<file path="src/rtl/adpll_acq_ctrl_if.sv">
// Control/status bundle between the ADPLL acquisition sequencer and its
// host: acquisition commands, the decimated phase-error stream, sweep
// configuration and the loop-facing outputs.
interface adpll_acq_ctrl_if #(
    parameter int PW = 32,
    parameter int EW = 12
);
    logic                 start;
    logic                 stop;
    logic                 err_vld;
    logic signed [EW-1:0] err;
    logic signed [PW-1:0] f_start;
    logic signed [PW-1:0] f_stop;
    logic signed [PW-1:0] f_step;
    logic        [EW-2:0] lock_thr;
    logic signed [PW-1:0] base_freq;
    logic                 pi_rst;
    logic                 locked;
    logic                 sweep_fail;
    logic        [2:0]    state;

    modport master (
        output start, stop, err_vld, err, f_start, f_stop, f_step, lock_thr,
        input  base_freq, pi_rst, locked, sweep_fail, state
    );

    modport slave (
        input  start, stop, err_vld, err, f_start, f_stop, f_step, lock_thr,
        output base_freq, pi_rst, locked, sweep_fail, state
    );
endinterface

</file>
<file path="src/rtl/adpll_acq_ctrl.sv">
// Acquisition and lock sequencer for the ADPLL loop. Steps base_freq across
// a latched range until the phase error stays inside a threshold, tracks
// loss of lock and re-acquires from f_start, or reports range exhaustion.
module adpll_acq_ctrl #(
    parameter int PW         = 32,
    parameter int EW         = 12,
    parameter int DWELL      = 256,
    parameter int LOCK_CNT   = 64,
    parameter int UNLOCK_CNT = 16
) (
    input logic             clk,
    input logic             rst,
    adpll_acq_ctrl_if.slave bus
);
    localparam int DW = $clog2(DWELL + 1);
    localparam int GW = $clog2(LOCK_CNT + 1);
    localparam int BW = $clog2(UNLOCK_CNT + 1);

    typedef enum logic [2:0] {
        IDLE   = 3'd0,
        SETTLE = 3'd1,
        SWEEP  = 3'd2,
        TRACK  = 3'd3,
        FAIL   = 3'd4
    } state_t;

    state_t               state_q;
    logic signed [PW-1:0] base_q;
    logic                 pi_rst_q;
    logic                 locked_q;
    logic                 fail_q;
    logic signed [PW-1:0] f_stop_q;
    logic signed [PW-1:0] f_step_q;
    logic        [EW-2:0] lock_thr_q;
    logic        [DW-1:0] dwell_q;
    logic        [GW-1:0] good_q;
    logic        [BW-1:0] bad_q;

    logic        [EW:0]   mag;
    logic                 good;
    logic        [DW-1:0] dwell_nxt;
    logic        [GW-1:0] good_nxt;
    logic        [BW-1:0] bad_nxt;
    logic signed [PW:0]   sum;
    logic signed [PW:0]   stop_ext;
    logic                 over;

    assign bus.state      = state_q;
    assign bus.base_freq  = base_q;
    assign bus.pi_rst     = pi_rst_q;
    assign bus.locked     = locked_q;
    assign bus.sweep_fail = fail_q;

    // Sample classification, counter increments and the widened sweep step.
    always_comb begin
        mag = '0;
        if (bus.err[EW-1]) begin
            mag = -{bus.err[EW-1], bus.err};
        end else begin
            mag = {1'b0, bus.err};
        end
        good      = (mag <= {2'b00, lock_thr_q});
        dwell_nxt = dwell_q + DW'(1);
        good_nxt  = good ? good_q + GW'(1) : '0;
        bad_nxt   = good ? '0 : bad_q + BW'(1);
        sum       = {base_q[PW-1], base_q} + {f_step_q[PW-1], f_step_q};
        stop_ext  = {f_stop_q[PW-1], f_stop_q};
        over      = (sum > stop_ext);
    end

    // Sequencer: state, registered outputs, counters and latched config.
    always_ff @(posedge clk) begin
        if (rst) begin
            state_q    <= IDLE;
            base_q     <= '0;
            pi_rst_q   <= 1'b1;
            locked_q   <= 1'b0;
            fail_q     <= 1'b0;
            f_stop_q   <= '0;
            f_step_q   <= '0;
            lock_thr_q <= '0;
            dwell_q    <= '0;
            good_q     <= '0;
            bad_q      <= '0;
        end else if (bus.stop) begin
            state_q  <= IDLE;
            pi_rst_q <= 1'b1;
            locked_q <= 1'b0;
            fail_q   <= 1'b0;
            dwell_q  <= '0;
            good_q   <= '0;
            bad_q    <= '0;
        end else begin
            case (state_q)
                IDLE, FAIL: begin
                    if (bus.start) begin
                        state_q    <= SETTLE;
                        base_q     <= bus.f_start;
                        pi_rst_q   <= 1'b0;
                        fail_q     <= 1'b0;
                        f_stop_q   <= bus.f_stop;
                        f_step_q   <= bus.f_step;
                        lock_thr_q <= bus.lock_thr;
                        dwell_q    <= '0;
                        good_q     <= '0;
                        bad_q      <= '0;
                    end
                end
                SETTLE: begin
                    // pi_rst may arrive high from a re-acquire; drop it after one cycle
                    pi_rst_q <= 1'b0;
                    if (bus.err_vld) begin
                        dwell_q <= dwell_nxt;
                        good_q  <= good_nxt;
                        if (good_nxt == GW'(LOCK_CNT)) begin
                            state_q  <= TRACK;
                            locked_q <= 1'b1;
                            bad_q    <= '0;
                        end else if (dwell_nxt == DW'(DWELL)) begin
                            state_q  <= SWEEP;
                            pi_rst_q <= 1'b1;
                        end
                    end
                end
                SWEEP: begin
                    if (over) begin
                        state_q <= FAIL;
                        fail_q  <= 1'b1;
                    end else begin
                        state_q  <= SETTLE;
                        base_q   <= sum[PW-1:0];
                        pi_rst_q <= 1'b0;
                        dwell_q  <= '0;
                        good_q   <= '0;
                    end
                end
                TRACK: begin
                    if (bus.err_vld) begin
                        bad_q <= bad_nxt;
                        if (bad_nxt == BW'(UNLOCK_CNT)) begin
                            state_q  <= SETTLE;
                            base_q   <= bus.f_start;
                            pi_rst_q <= 1'b1;
                            locked_q <= 1'b0;
                            dwell_q  <= '0;
                            good_q   <= '0;
                            bad_q    <= '0;
                        end
                    end
                end
                default: begin
                    state_q  <= IDLE;
                    pi_rst_q <= 1'b1;
                    locked_q <= 1'b0;
                    fail_q   <= 1'b0;
                end
            endcase
        end
    end
endmodule

</file>
<file path="src/flat_wrapper.sv">
// flat-port wrapper written by rule: the top's interface ports become plain ports
module adpll_acq_ctrl_flat 
#(
    parameter int PW         = 32,
    parameter int EW         = 12,
    parameter int DWELL      = 256,
    parameter int LOCK_CNT   = 64,
    parameter int UNLOCK_CNT = 16
)
  (clk, rst, bus_start, bus_stop, bus_err_vld, bus_err, bus_f_start, bus_f_stop, bus_f_step, bus_lock_thr, bus_base_freq, bus_pi_rst, bus_locked, bus_sweep_fail, bus_state);
  adpll_acq_ctrl_if #(.PW(PW), .EW(EW)) bus_i ();
  input logic clk;
  input logic rst;
  input wire logic [$bits(bus_i.start)-1:0] bus_start;
  input wire logic [$bits(bus_i.stop)-1:0] bus_stop;
  input wire logic [$bits(bus_i.err_vld)-1:0] bus_err_vld;
  input wire logic [$bits(bus_i.err)-1:0] bus_err;
  input wire logic [$bits(bus_i.f_start)-1:0] bus_f_start;
  input wire logic [$bits(bus_i.f_stop)-1:0] bus_f_stop;
  input wire logic [$bits(bus_i.f_step)-1:0] bus_f_step;
  input wire logic [$bits(bus_i.lock_thr)-1:0] bus_lock_thr;
  output wire logic [$bits(bus_i.base_freq)-1:0] bus_base_freq;
  output wire logic [$bits(bus_i.pi_rst)-1:0] bus_pi_rst;
  output wire logic [$bits(bus_i.locked)-1:0] bus_locked;
  output wire logic [$bits(bus_i.sweep_fail)-1:0] bus_sweep_fail;
  output wire logic [$bits(bus_i.state)-1:0] bus_state;
  assign bus_i.start = bus_start;
  assign bus_i.stop = bus_stop;
  assign bus_i.err_vld = bus_err_vld;
  assign bus_i.err = bus_err;
  assign bus_i.f_start = bus_f_start;
  assign bus_i.f_stop = bus_f_stop;
  assign bus_i.f_step = bus_f_step;
  assign bus_i.lock_thr = bus_lock_thr;
  assign bus_base_freq = bus_i.base_freq;
  assign bus_pi_rst = bus_i.pi_rst;
  assign bus_locked = bus_i.locked;
  assign bus_sweep_fail = bus_i.sweep_fail;
  assign bus_state = bus_i.state;
  adpll_acq_ctrl #(.PW(PW), .EW(EW), .DWELL(DWELL), .LOCK_CNT(LOCK_CNT), .UNLOCK_CNT(UNLOCK_CNT)) u_core (.clk(clk), .rst(rst), .bus(bus_i));
endmodule
</file>
<file path="config.mk">
export PLATFORM = asap7
export DESIGN_NAME = adpll_acq_ctrl_flat
export DESIGN_NICKNAME = d
export VERILOG_FILES = /design/src/rtl/adpll_acq_ctrl_if.sv /design/src/rtl/adpll_acq_ctrl.sv /design/src/flat_wrapper.sv
export SDC_FILE = /design/constraint.sdc
export NUM_CORES = 1
export LEC_CHECK = 0
export BUFFER_PORTS_ARGS = -buffer_cell BUFx2_ASAP7_75t_R
export CAP_MARGIN = 20
export CORE_UTILIZATION = 45
export CORNER = TC
export DETAILED_ROUTE_END_ITERATION = 8
export PLACE_DENSITY_LB_ADDON = 0.08
export SLEW_MARGIN = 20
export SYNTH_ARGS = -nofsm -noshare
export SYNTH_HDL_FRONTEND = slang
export SYNTH_SLANG_ARGS = --single-unit
</file>
<file path="constraint.sdc">
# times in ps, capacitances in fF
create_clock -name clk -period 830 [get_ports clk]
set_clock_uncertainty 15 [all_clocks]
set_input_delay 83 -clock clk [delete_from_list [all_inputs] [get_ports clk]]
set_output_delay 83 -clock clk [all_outputs]
set_load 1 [all_outputs]
</file>
== Yosys cells after proc, flatten, opt, wreduce, memory -nomap -nowiden ==
Index checks and enable logic that the tools add are counted.

* Logic and storage cells: 101
* Register bits: 134
* Output and inout port bits: 38

* $add $sub $neg: 5
* Multiplexer cells: 49
* Reduce and logical (&&, ||, !) cells: 16
* Equality and inequality tests: 15
* Bitwise gates (word level): 3
* Magnitude comparators: 2

{| class="wikitable"
|+ Operator list
! kind !! count
|-
| two-way mux 32 bit || 4
|-
| case mux 32 bit (3 select lines) || 1
|-
| two-way mux 9 bit || 5
|-
| two-way mux 7 bit || 6
|-
| case mux 9 bit (4 select lines) || 1
|-
| adder 32 x 32 -> 33 bit || 1
|-
| greater-than comparator 33 x 32 -> 1 bit || 1
|-
| two-way mux 5 bit || 6
|-
| case mux 7 bit (4 select lines) || 1
|-
| two-way mux 3 bit || 7
|-
| case mux 5 bit (3 select lines) || 1
|-
| AND reduction 5 bit || 3
|-
| <= comparator 13 x 11 -> 1 bit || 1
|-
| two-way mux 13 bit || 1
|-
| negation 13 bit || 1
|-
| two-way mux 1 bit || 12
|-
| case mux 3 bit (4 select lines) || 1
|-
| AND reduction 6 bit || 2
|-
| adder 9 x 1 -> 9 bit (second input constant) || 1
|-
| == test 9 bit (second input constant) || 1
|-
| inequality test 2 bit (second input constant) || 4
|-
| adder 7 x 1 -> 7 bit (second input constant) || 1
|-
| == test 7 bit (second input constant) || 1
|-
| == test 3 x 2 -> 1 bit (second input constant) || 2
|-
| other kinds (16) || 25
|}

== Logic depth before layout (Yosys ltp) ==
Gate-level depths: netlist (run 1).

* Word-level depth: 8
* Mapped depth: 25
* Mapped depth without buffers: 21

== Worst setup path before layout (run 1) ==
No wires, ideal clock.

* Path type: flip-flop to flip-flop
* Start: reg u_core.base_q[5] (netlist: u_core.bus.base_freq[5])
* End: reg u_core.base_q[22] (netlist: u_core.bus.base_freq[22])
* Data required time: 797.1 ps
* Arrival: 745.6 ps
* Setup slack: 51.5 ps
* Stages on the path, launching flop included: 25
* Path buffers: 3
* Clock period less this slack: 778.5 ps
* Path through: DFFHQNx1 BUFx6f XOR2x2 AND4x1 AO221x1 BUFx3 NAND3x1 AO21x1 NAND2x1 AND3x1 NOR2x1 MAJx2 INVx1 FAx1 XOR2x2 AO21x1 NOR3x1 AND4x1 AND4x1 AND5x2 AO211x2 AND3x4 BUFx3 OA211x2 OA21x2

* Longest elaborated chain between the ends: 4
* Elaborated cells between the ends (all ways): 6
* Classes of those cells: 1 x add/sub; 1 x order compare; 1 x eq/ne; 2 x mux; 1 x reduce/logical

{| class="wikitable"
|+ Ends and longest elaborated chain
! item !! line !! RTL
|-
| start, declared || adpll_acq_ctrl.sv:28 || <nowiki>logic signed [PW-1:0] base_q;</nowiki>
|-
| start signal, assigned || adpll_acq_ctrl.sv:98 || <nowiki>base_q <= bus.f_start;</nowiki>
|-
| start signal, assigned || adpll_acq_ctrl.sv:131 || <nowiki>base_q <= sum[PW-1:0];</nowiki>
|-
| start signal, assigned || adpll_acq_ctrl.sv:142 || <nowiki>base_q <= bus.f_start;</nowiki>
|-
| adder 32 x 32 -> 33 bit * || adpll_acq_ctrl.sv:66 || <nowiki>sum = {base_q[PW-1], base_q} + {f_step_q[PW-1], f_step_q};</nowiki>
|-
| greater-than comparator 33 x 32 -> 1 bit || adpll_acq_ctrl.sv:68 || <nowiki>over = (sum > stop_ext);</nowiki>
|-
| inequality test 2 bit (no line) || n/a ||
|-
| AND reduction 6 bit (no line) || n/a ||
|}

Mark *: on every way between the ends. The rest lies on a longest branch, timed or not. The select of a mux whose other input is x is not followed.
A chain may end at the register's enable or synchronous reset.

== Worst setup path in the final report (run 1) ==
* Start: reg u_core.base_q[12] (netlist: u_core.bus.base_freq[12])
* End: reg u_core.base_q[14] (netlist: u_core.bus.base_freq[14])

Same word-level chain as after synthesis.

==> impl_results.md, run 1 <==
- RSZ-0062 raised after global routing: no
- Layout cell share with drive strength beyond 1: between 40% and 50%
- Synth Warn #: 1
- CTS buffer count: 17
- Antenna cell count: 0
- Vias: 12200
- Setup crit end kind: register
- Worst-Margin Slew: around 220 ps
- Most frequent CP cell: AND4x1
- Register bit count reported by yosys: approximately 130
- TritonCTS clock tree: built
- Wire length of the first global-routing pass: 5.74 mm
- Initial core utilization: 45.8%
- Vias in the first global route: 11300
- Fin. Hold Viols: 0
- Power Dens Cells: 3860 nW/um2
- Run status: completed
- Largest net degree at the start of global routing: 77
- Synth Net Count: roughly 1400
- # port buffers: 161
- Largest area contributor in the netlist: DFFHQNx1
- Share of the synthesized area in the top cell type: 24.2%
- Final setup fails: 0
- Syn Std Cell Area: 161 um2
- Area Overhead vs Synth: 10.7%
- Drt total wl: 3.74 mm
- WP data required: approximately 890 ps
- Site row count: 69
- Mapped Cells: 1318
- Fin crit share: 97.1%
- Inst Count DP: between 1500 and 2000
- Clock transition at the registers of the reported paths: 18 ps
- # clock sinks: about 130
- WHS: between 10 and 15 ps
- Classification of the worst setup path: reg2reg
- Max cap viols: 0
- FILL cells: 2040
- Crit path max fanout: 29
- H-tree depth: 4
- DP HPWL: 2.87 mm
- Post-synth top cells: NAND2x1, DFFHQNx1, OA211x2
- Critical path's slowest cell: DFFHQNx1
- Commonest register cell after synthesis: DFFHQNx1
- Cells along the critical path: XOR2x2, AND4x1, AND3x1, AOI22x1, AO21x1, NAND2x1, AND3x1, NOR2x1, MAJx2, INVx1, FAx1, BUFx3, XOR2x2, AO21x1, NOR3x1, AND4x1, AND4x1, AND5x2, AO211x2, AND3x4, BUFx4, OA211x2, OA21x2
- Buf/Inv on CP: 3
- Mean Syn Cell Area: 0.122 um2
- Final #Nets: 1557
- Placer's final routability congestion estimate: between 0.5 and 0.6
- Lkg Pwr: roughly 0.16 uW
- Area contributors post-synth: DFFHQNx1, OA211x2, NAND2x1, OA21x2, XOR2x2
- Die Wd: roughly 21 um
- Worst-skew pair later-pin latency: approximately 88 ps
- Core area: 352 um2
- Worst Hold Class: in2reg
- # IOs: 162
- Gr usage total: roughly a tenth
- Netlist cell types: 48
- Total power: 690 uW
- Max frequency: 1240 MHz
- CTS root buf: BUFx4
- Rel. slew slack: a little under a third
- Die area: roughly 440 um2
- CP top delay family: simple AND/OR/NAND/NOR gates
- Arr. time, crit path: 863 ps
- Longest Clk Path Bufs: 2
- Peak supply drop: 1.60 mV
- Pre-antenna DRT Iters: 4
- Largest stage delay, worst path: 73 ps
- Post-route DRC: 0
- Via density: around 7.7
- Fin crit period: 806 ps
- Die height: between 20 and 25 um
- Sequential fraction of the synthesis area: about a quarter
- Most frequent cell after synthesis: NAND2x1
- Critical Path Source Type: register
- Gr ovfl total: 0
- Final Max Slew Viols: 0
- Final cell count without fillers: between 1500 and 2000
- Setup TNS: 0 ps
- Asr flop ratio synth: 0%
- DR iter-0 viols: roughly 260
- Post-DR wirelength/cell: 2.37 um
- Remaining antenna violation count after routing: 0
## timing repair
action | in CTS | in global routing
gates resized for setup | 0 | 4
endpoints found under the setup margin | 0 | 13
setup buffers | 0 | 0
hold buffers | 0 | 0
## where the power goes
| group | internal (uW) | switching, uW | total, uW |
|---|---|---|---|
| registers | 211 | 19.5 | 230 |
| logic | 112 | 106 | 219 |
| clock network | 157 | 83.6 | 241 |
## cell usage in the layout, fill, tap and decap left out, types with 15 or more instances in the layout
master,count
OR4x1,15
AOI21x1,21
AND4x1,38
DFFHQNx1,132
INVx1,101
AO21x1,43
OR2x2,53
AND3x1,33
NOR2x1,74
XOR2x2,51
OAI21x1,28
OR3x1,47
BUFx2,161
AND2x2,42
BUFx3,23
NAND2x1,152
BUFx10,20
MAJx2,20
XNOR2x2,42
OA211x2,127
OA21x2,81
## cells by family (layout without fill, tap and decap cells)
group           Yosys count  count (layout)  synth area share (%)
buf+inv                 196             321                  7.45
compound gates          384             384                  28.9
flops                   134             134                  24.2
xor+xnor                 95              95                  9.46
simple gates            487             487                  28.1
fa+ha+maj                22              22                  1.88
## metrics by stage
step | setup WS (ps) | utilization [%] | instance area (um2)
2_1_floorplan | 51.5 | - | 161
3_3_place_gp | 25.8 | 48.9 | 172
3_5_place_dp | 21.8 | 48.9 | 172
4_1_cts | 20.0 | 50.7 | 179
5_1_grt | 2.04 | 50.7 | 179
6_report | 24.1 | 50.7 | 179
## final cells by class
type / count / area [um2] / share of cell area (%)
Clock buffer: 26 / 6.05 / 3.39
Clock inverter: 5 / 0.423 / 0.237
Sequential cell: 134 / 39.1 / 21.9
Inverter: 102 / 4.48 / 2.51
Multi-Input combinational cell: 988 / 110 / 61.7
Timing Repair Buffer: 188 / 14.3 / 8.00
Tap cell: 138 / 4.02 / 2.25
## state kept, by name (all words and copies together) (netlist names)
name,flops
u_core.dwell_q,9
u_core.bus.sweep_fail,1
u_core.bus.locked,1
u_core.good_q,7
u_core.f_stop_q,32
u_core.bus.state,3
u_core.bad_q,5
u_core.lock_thr_q,11
u_core.bus.pi_rst,1
u_core.f_step_q,32
u_core.bus.base_freq,32
## layer usage
layer / part of all wire [%] / up-vias / wire length, um / global-route usage (%)
M7: 0 / - / 0 / 0
M5: 3.1 / 0 / 115 / 2.48
M1: - / 4884 / - / -
M6: 0 / 0 / 0 / 0
M4: 7.3 / 105 / 272 / 3.03
M2: 43 / 6704 / 1590 / 24.8
M3: 47 / 547 / 1760 / 19.9
## final timing paths
kind	slack, ps	from	end	cells after the start
max	24	u_core.bus.base_freq[12]	u_core.bus.base_freq[14]	23
min	11	bus_f_stop[14]	u_core.f_stop_q[14]	2
max reg2reg	24	u_core.bus.base_freq[12]	u_core.bus.base_freq[14]	23
min reg2reg	53	u_core.good_q[6]	u_core.good_q[6]	2
Power figures use the tool's default switching activity.
==> run 2, diff against run 1 <==
--- a/config.mk
+++ b/config.mk
@@ -11,6 +11,7 @@
 export CORNER = TC
 export DETAILED_ROUTE_END_ITERATION = 8
 export PLACE_DENSITY_LB_ADDON = 0.08
+export RECOVER_POWER = 100
 export SLEW_MARGIN = 20
 export SYNTH_ARGS = -nofsm -noshare
 export SYNTH_HDL_FRONTEND = slang
==> impl_results.md, run 2 (synthesized netlist as in run 1, its figures left out) <==
- Antenna cell count: 0 (unchanged)
- Clock transition at the registers of the reported paths: 17 ps (about the same)
- Largest stage delay, worst path: 79 ps (+7 ps)
- HP Start: bus_f_stop[14]
- Classification of the worst setup path: reg2reg
- Initial core utilization: 45.8% (unchanged)
- Wire length of the first global-routing pass: 5.74 mm (unchanged)
- DP HPWL: 2.87 mm (unchanged)
- # hold bufs at CTS: 0 (unchanged)
- Final setup fails: 0 (unchanged)
- Largest net degree at the start of global routing: 77 (unchanged)
- Die area: 438 um2 (unchanged)
- R2r endpoint: u_core.bus.base_freq[14]
- Fin. Hold Viols: 0 (unchanged)
- Worst-Margin Slew: 359 ps (+140 ps)
- Setup slack, reg-to-reg: 25 ps (about the same)
- DP Worst Slack: 21.8 ps (unchanged)
- # port buffers: 161 (unchanged)
- Die height: 20.9 um (unchanged)
- Remaining antenna violation count after routing: 0 (unchanged)
- Worst Hold Depth: 2 (unchanged)
- Peak supply drop: 1.60 mV (+0.10%)
- # IOs: 162 (unchanged)
- Highest-count cells in the layout ignoring fill and taps: BUFx2, NAND2x1, DFFHQNx1, OA211x2, INVx1
- Post-DR wirelength/cell: 2.37 um (about the same)
- CTS root buf: BUFx4
- Drt total wl: 3.75 mm (about the same)
- Run status: complete, but fails checks
- Final Max Slew Viols: 77 (+77)
- Core area: 352 um2 (unchanged)
- Die Wd: 20.9 um (unchanged)
- Lkg Pwr: 0.161 uW (-0.64%)
- H-tree depth: 4 (unchanged)
- Area Overhead vs Synth: 10.5%
- Most frequent CP cell: AND4x1
- Setup crit end kind: register
- Vias in the first global route: 11300 (unchanged)
- Rel. slew slack: -12.2% (-44 points)
- Worst Hold End: u_core.f_stop_q[14]
- Violated checks: slew limit
- Power Dens Cells: 3870 nW/um2 (+0.18%)
- Max frequency: 1240 MHz (about the same)
- Critical path's slowest cell: DFFHQNx1
- Post-route DRC: 0 (unchanged)
- Cells along the critical path: XOR2x2, AND4x1, AND2x2, NAND3x1, AO21x1, NAND2x1, AND3x1, NOR2x1, MAJx2, INVx1, FAx1, BUFx3, XOR2x2, AO21x1, NOR3x1, AND4x1, AND4x1, AND5x2, AO211x2, AND3x4, BUFx4, OA211x2, OA21x2
- Critical Path Source Type: register
- Vias: 12200 (-0.44%)
- Setup TNS: 0 ps (unchanged)
- Post-route cell area: 178 um2 (-0.18%)
- FILL cells: 2043 (+0.15%)
- Fin crit period: 805 ps (-0.538 ps)
- Reg2Reg Launch Point: u_core.bus.base_freq[10]
- Pre-antenna DRT Iters: 4 (unchanged)
- Layout cell share with drive strength beyond 1: 46.6% (-0.069 points)
- Fin crit share: 97.0% (about the same)
- DR iter-0 viols: 243 (-5.8%)
- Commonest non-fill, non-tap cell in the layout: BUFx2
- Arr. time, crit path: 862 ps (about the same)
- Final #Nets: 1557 (unchanged)
- Gr usage total: 10.3% (unchanged)
- TritonCTS clock tree: built
- # clock sinks: 134 (unchanged)
- Site row count: 69 (unchanged)
- Placed cell areas: 172 um2 (unchanged)
- RSZ-0062 raised after global routing: no
- Longest Clk Path Bufs: 2 (unchanged)
- Final WS setup: 24.7 ps (+0.538 ps)
- Gr ovfl total: 0 (unchanged)
- WP data required: 887 ps (about the same)
- Max cap viols: 0 (unchanged)
- Total power: 690 uW (about the same)
- CTS buffer count: 17 (unchanged)
- FF-to-FF path depth: 23 (unchanged)
- Via density: 7.71 (-0.44%)
- Worst-skew pair later-pin latency: 87 ps (about the same)
- Placer's final routability congestion estimate: 0.599 (unchanged)
- Crit path max fanout: 29 (unchanged)
- Worst Hold Class: in2reg
run 2: cell types whose count changed in the layout (fill, tap and decap cells not counted):
cell	change
AND3x2	-1
BUFx2	+13
BUFx6f	-2
BUFx3	-11
AND3x1	+1
run 2: worst max-delay path by stage:
stage,startpoint,to,slack (ps),cells past startpoint
CTS,u_core.f_step_q[2],u_core.bus.base_freq[11],20,23
finish,u_core.bus.base_freq[10],u_core.bus.base_freq[14],25,23
global route,u_core.bus.base_freq[12],u_core.bus.base_freq[13],2,23
floorplan,u_core.bus.base_freq[5],u_core.bus.base_freq[22],51,24
detailed placement,u_core.f_step_q[2],u_core.bus.base_freq[11],22,23
global placement,u_core.f_step_q[2],u_core.bus.base_freq[15],26,23
run 2: worst max-delay path: cells and delay by family (launching register included):
| kind | cells | cell delay, ps |
|---|---|---|
| AOI/OAI and AO/OA | 5 | 143 |
| buffers and inverters | 3 | 86 |
| xor gates and xnor gates | 2 | 83 |
| DFF | 1 | 79 |
| and+or+nand+nor | 11 | 297 |
| adders and majority gates | 2 | 71 |
run 2: stage by stage:
step | cells | hold WS, ps | utilization (%)
4_1_cts | 1581 | 7.24 | 50.7
2_1_floorplan | 1318 | 48.5 | -
5_1_grt | 1581 | 4.38 | 50.6
3_5_place_dp | 1550 | 51.6 | 48.9
3_3_place_gp | 1550 | 50.2 | 48.9
6_report | 1581 | 11.5 | 50.6
run 2: final cells by class:
| type | count | area [um2] | area share, % |
|---|---|---|---|
| clock buffers | 26 | 6.05 | 3.39 |
| clock inverters | 5 | 0.423 | 0.237 |
| inverters | 102 | 4.48 | 2.51 |
| multi-input cells | 988 | 110 | 61.8 |
| flip-flops and latches | 134 | 39.1 | 21.9 |
| well taps | 138 | 4.02 | 2.26 |
| repair buffers | 188 | 14.0 | 7.84 |
run 2: what timing repair did:
action / CTS / global route
setup buffers: 0 / 0
setup endpoints to repair: 0 / 13
resized for setup: 0 / 4
run 2: routing by layer:
metal	wire [um]	GRT usage (%)	up-vias	part of all wire, %
M6	0	0	0	0
M2	1590	24.8	6657	42
M4	280	3.03	105	7.5
M3	1760	19.9	540	47
M1	-	-	4884	-
M5	115	2.48	0	3.1
M7	0	0	-	0
run 2: power by group:
part	switching, uW	internal, uW	total (uW)
combinational	106	113	219
clock	83.5	157	241
sequential	19.5	211	230
total	209	480	690
==> run 3, diff against run 2 <==
--- a/config.mk
+++ b/config.mk
@@ -10,9 +10,10 @@
 export CORE_UTILIZATION = 45
 export CORNER = TC
 export DETAILED_ROUTE_END_ITERATION = 8
+export GPL_TIMING_DRIVEN = 0
 export PLACE_DENSITY_LB_ADDON = 0.08
 export RECOVER_POWER = 100
-export SLEW_MARGIN = 20
+export SLEW_MARGIN = 25
 export SYNTH_ARGS = -nofsm -noshare
 export SYNTH_HDL_FRONTEND = slang
 export SYNTH_SLANG_ARGS = --single-unit
==> impl_results.md, run 3 (synthesized netlist as in run 1, its figures left out) <==
- Run status: completed
- Via density: 7.69 (-0.19%)
- Critical Path Source Type: register
- Gr ovfl total: 0 (unchanged)
- Inst Count DP: 1614 (+4.1%)
- R2r endpoint: u_core.bus.base_freq[16]
- Fin crit share: 97.8% (+0.73 points)
- Worst Hold Class: in2reg
- RSZ-0062 raised after global routing: no
- H-tree depth: 4 (unchanged)
- Pre-antenna DRT Iters: 4 (unchanged)
- Highest-count cells in the layout ignoring fill and taps: BUFx2, NAND2x1, DFFHQNx1, OA211x2, INVx1
- Initial core utilization: 45.8% (unchanged)
- DR iter-0 viols: 213 (-12%)
- Final cell count without fillers: 1652 (+4.5%)
- # port buffers: 158 (-1.9%)
- Drt total wl: 4.06 mm (+8.5%)
- FF-to-FF path depth: 25 (+8.7%)
- Vias: 12700 (+4.3%)
- CTS buffer count: 17 (unchanged)
- Setup slack, reg-to-reg: 19 ps (-6 ps)
- Site row count: 69 (unchanged)
- Max cap viols: 0 (unchanged)
- Final #Nets: 1627 (+4.5%)
- # clock sinks: 134 (unchanged)
- Gr usage total: 11.2% (+0.89 points)
- Setup TNS: 0 ps (unchanged)
- Post-DR wirelength/cell: 2.46 um (+3.9%)
- Die height: 20.9 um (unchanged)
- Core area: 352 um2 (unchanged)
- Final setup fails: 0 (unchanged)
- Commonest non-fill, non-tap cell in the layout: BUFx2
- Placer's final routability congestion estimate: 0.585 (-2.4%)
- Crit path max fanout: 10 (-66%)
- Post-route DRC: 0 (unchanged)
- Longest Clk Path Bufs: 2 (unchanged)
- Layout cell share with drive strength beyond 1: 48.9% (+2.2 points)
- Lkg Pwr: 0.168 uW (+4.3%)
- TritonCTS clock tree: built
- Final Max Slew Viols: 0 (-100%)
- Worst-skew pair later-pin latency: 88 ps (about the same)
- DP HPWL: 3.18 mm (+11%)
- Setup crit end kind: register
- HP Start: bus_f_stop[31]
- Clock transition at the registers of the reported paths: 20 ps (+3 ps)
- # IOs: 162 (unchanged)
- Wire length of the first global-routing pass: 6.13 mm (+6.7%)
- Area Overhead vs Synth: 13.7%
- Die area: 438 um2 (unchanged)
- Reg2Reg Launch Point: u_core.f_step_q[5]
- Die Wd: 20.9 um (unchanged)
- Worst-Margin Slew: 104 ps (-255 ps)
- Worst Hold End: u_core.f_stop_q[31]
- Worst Hold Depth: 2 (unchanged)
- Largest net degree at the start of global routing: 17 (-78%)
- Max frequency: 1230 MHz (-0.74%)
- Fin. Hold Viols: 0 (unchanged)
- WHS: 11.0 ps (-0.506 ps)
- Vias in the first global route: 11600 (+2.4%)
- Power Dens Cells: 3760 nW/um2 (-2.8%)
- Peak supply drop: 1.37 mV (-14%)
- WP data required: 895 ps (+8 ps)
- Remaining antenna violation count after routing: 0 (unchanged)
- CTS root buf: BUFx4
- Classification of the worst setup path: reg2reg
- Rel. slew slack: 67.4% (+80 points)
- Arr. time, crit path: 876 ps (+14 ps)
- Fin crit period: 811 ps (+6.02 ps)
- Antenna cell count: 0 (unchanged)
## run 3: timing repair
| action | CTS | global route |
|---|---|---|
| setup buffers | 1 | 5 |
| hold buffers | 0 | 0 |
| resized for setup | 0 | 1 |
| pin swaps | 1 | 7 |
| cloned | 0 | 0 |
| setup endpoints to repair | 44 | 38 |
## run 3: how the worst max path moves through the flow
stage                                        from                        to  slack, ps  cells after the start
after detailed placement  u_core.bus.base_freq[5]  u_core.bus.base_freq[22]        -35                     24
final                          u_core.f_step_q[5]  u_core.bus.base_freq[16]         19                     25
after floorplan           u_core.bus.base_freq[5]  u_core.bus.base_freq[22]         51                     24
after global placement    u_core.bus.base_freq[5]  u_core.bus.base_freq[22]        -30                     24
after global routing           u_core.f_step_q[5]  u_core.bus.base_freq[16]          2                     25
after CTS                 u_core.bus.base_freq[5]  u_core.bus.base_freq[22]          7                     24
## run 3: cell type report
cell class	instances	area, um2
timing repair buffer	164	12.0
clock inverter	6	0.525
buffer	94	7.49
inverter	102	4.46
sequential	134	39.1
tap	138	4.02
clock buffer	26	5.55
fill	1993	169
multi-input combinational	988	110
## run 3: power breakdown
part           leakage, uW  internal, uW  total (uW)  switching (uW)
registers           0.0299           210         224            13.5
clock network      0.00899           143         230            86.9
logic                0.129           119         236             117
total                0.168           472         690             217
## run 3: per-layer routing
metal	wire length, um	up-vias	track usage (%)
M3	1890	634	21.5
M1	-	5023	-
M4	327	106	2.89
M5	122	0	2.84
M2	1720	6946	27.3
M7	0	-	0
M6	0	0	0
## run 3: stage by stage
| step | setup slack [ps] | util [%] | instance area [um2] | total power (uW) |
|---|---|---|---|---|
| 3_3_place_gp | -29.6 | 50.2 | 177 | 461 |
| 3_5_place_dp | -35.0 | 50.2 | 177 | 462 |
| 6_report | 18.6 | 52.1 | 183 | 690 |
| 5_1_grt | 1.90 | 52.1 | 183 | 710 |
| 2_1_floorplan | 51.5 | - | 161 | 422 |
| 4_1_cts | 6.52 | 52.0 | 183 | 690 |
## run 3: worst max-delay path, cell delays in order (launching register included)
cell	delay, ps
DFFHQNx1	53
BUFx6f	25
XOR2x2	46
AND4x1	33
AO221x1	30
BUFx3	26
NAND3x1	20
AO21x1	27
NAND2x1	16
AND3x1	29
NOR2x1	13
MAJx2	29
INVx1	13
FAx1	62
XOR2x2	38
AO21x1	26
NOR3x1	17
AND4x1	40
AND4x1	35
AND5x2	45
AO211x2	32
AND3x4	34
BUFx6f	24
BUFx12f	21
NOR2x1	13
OA21x2	25
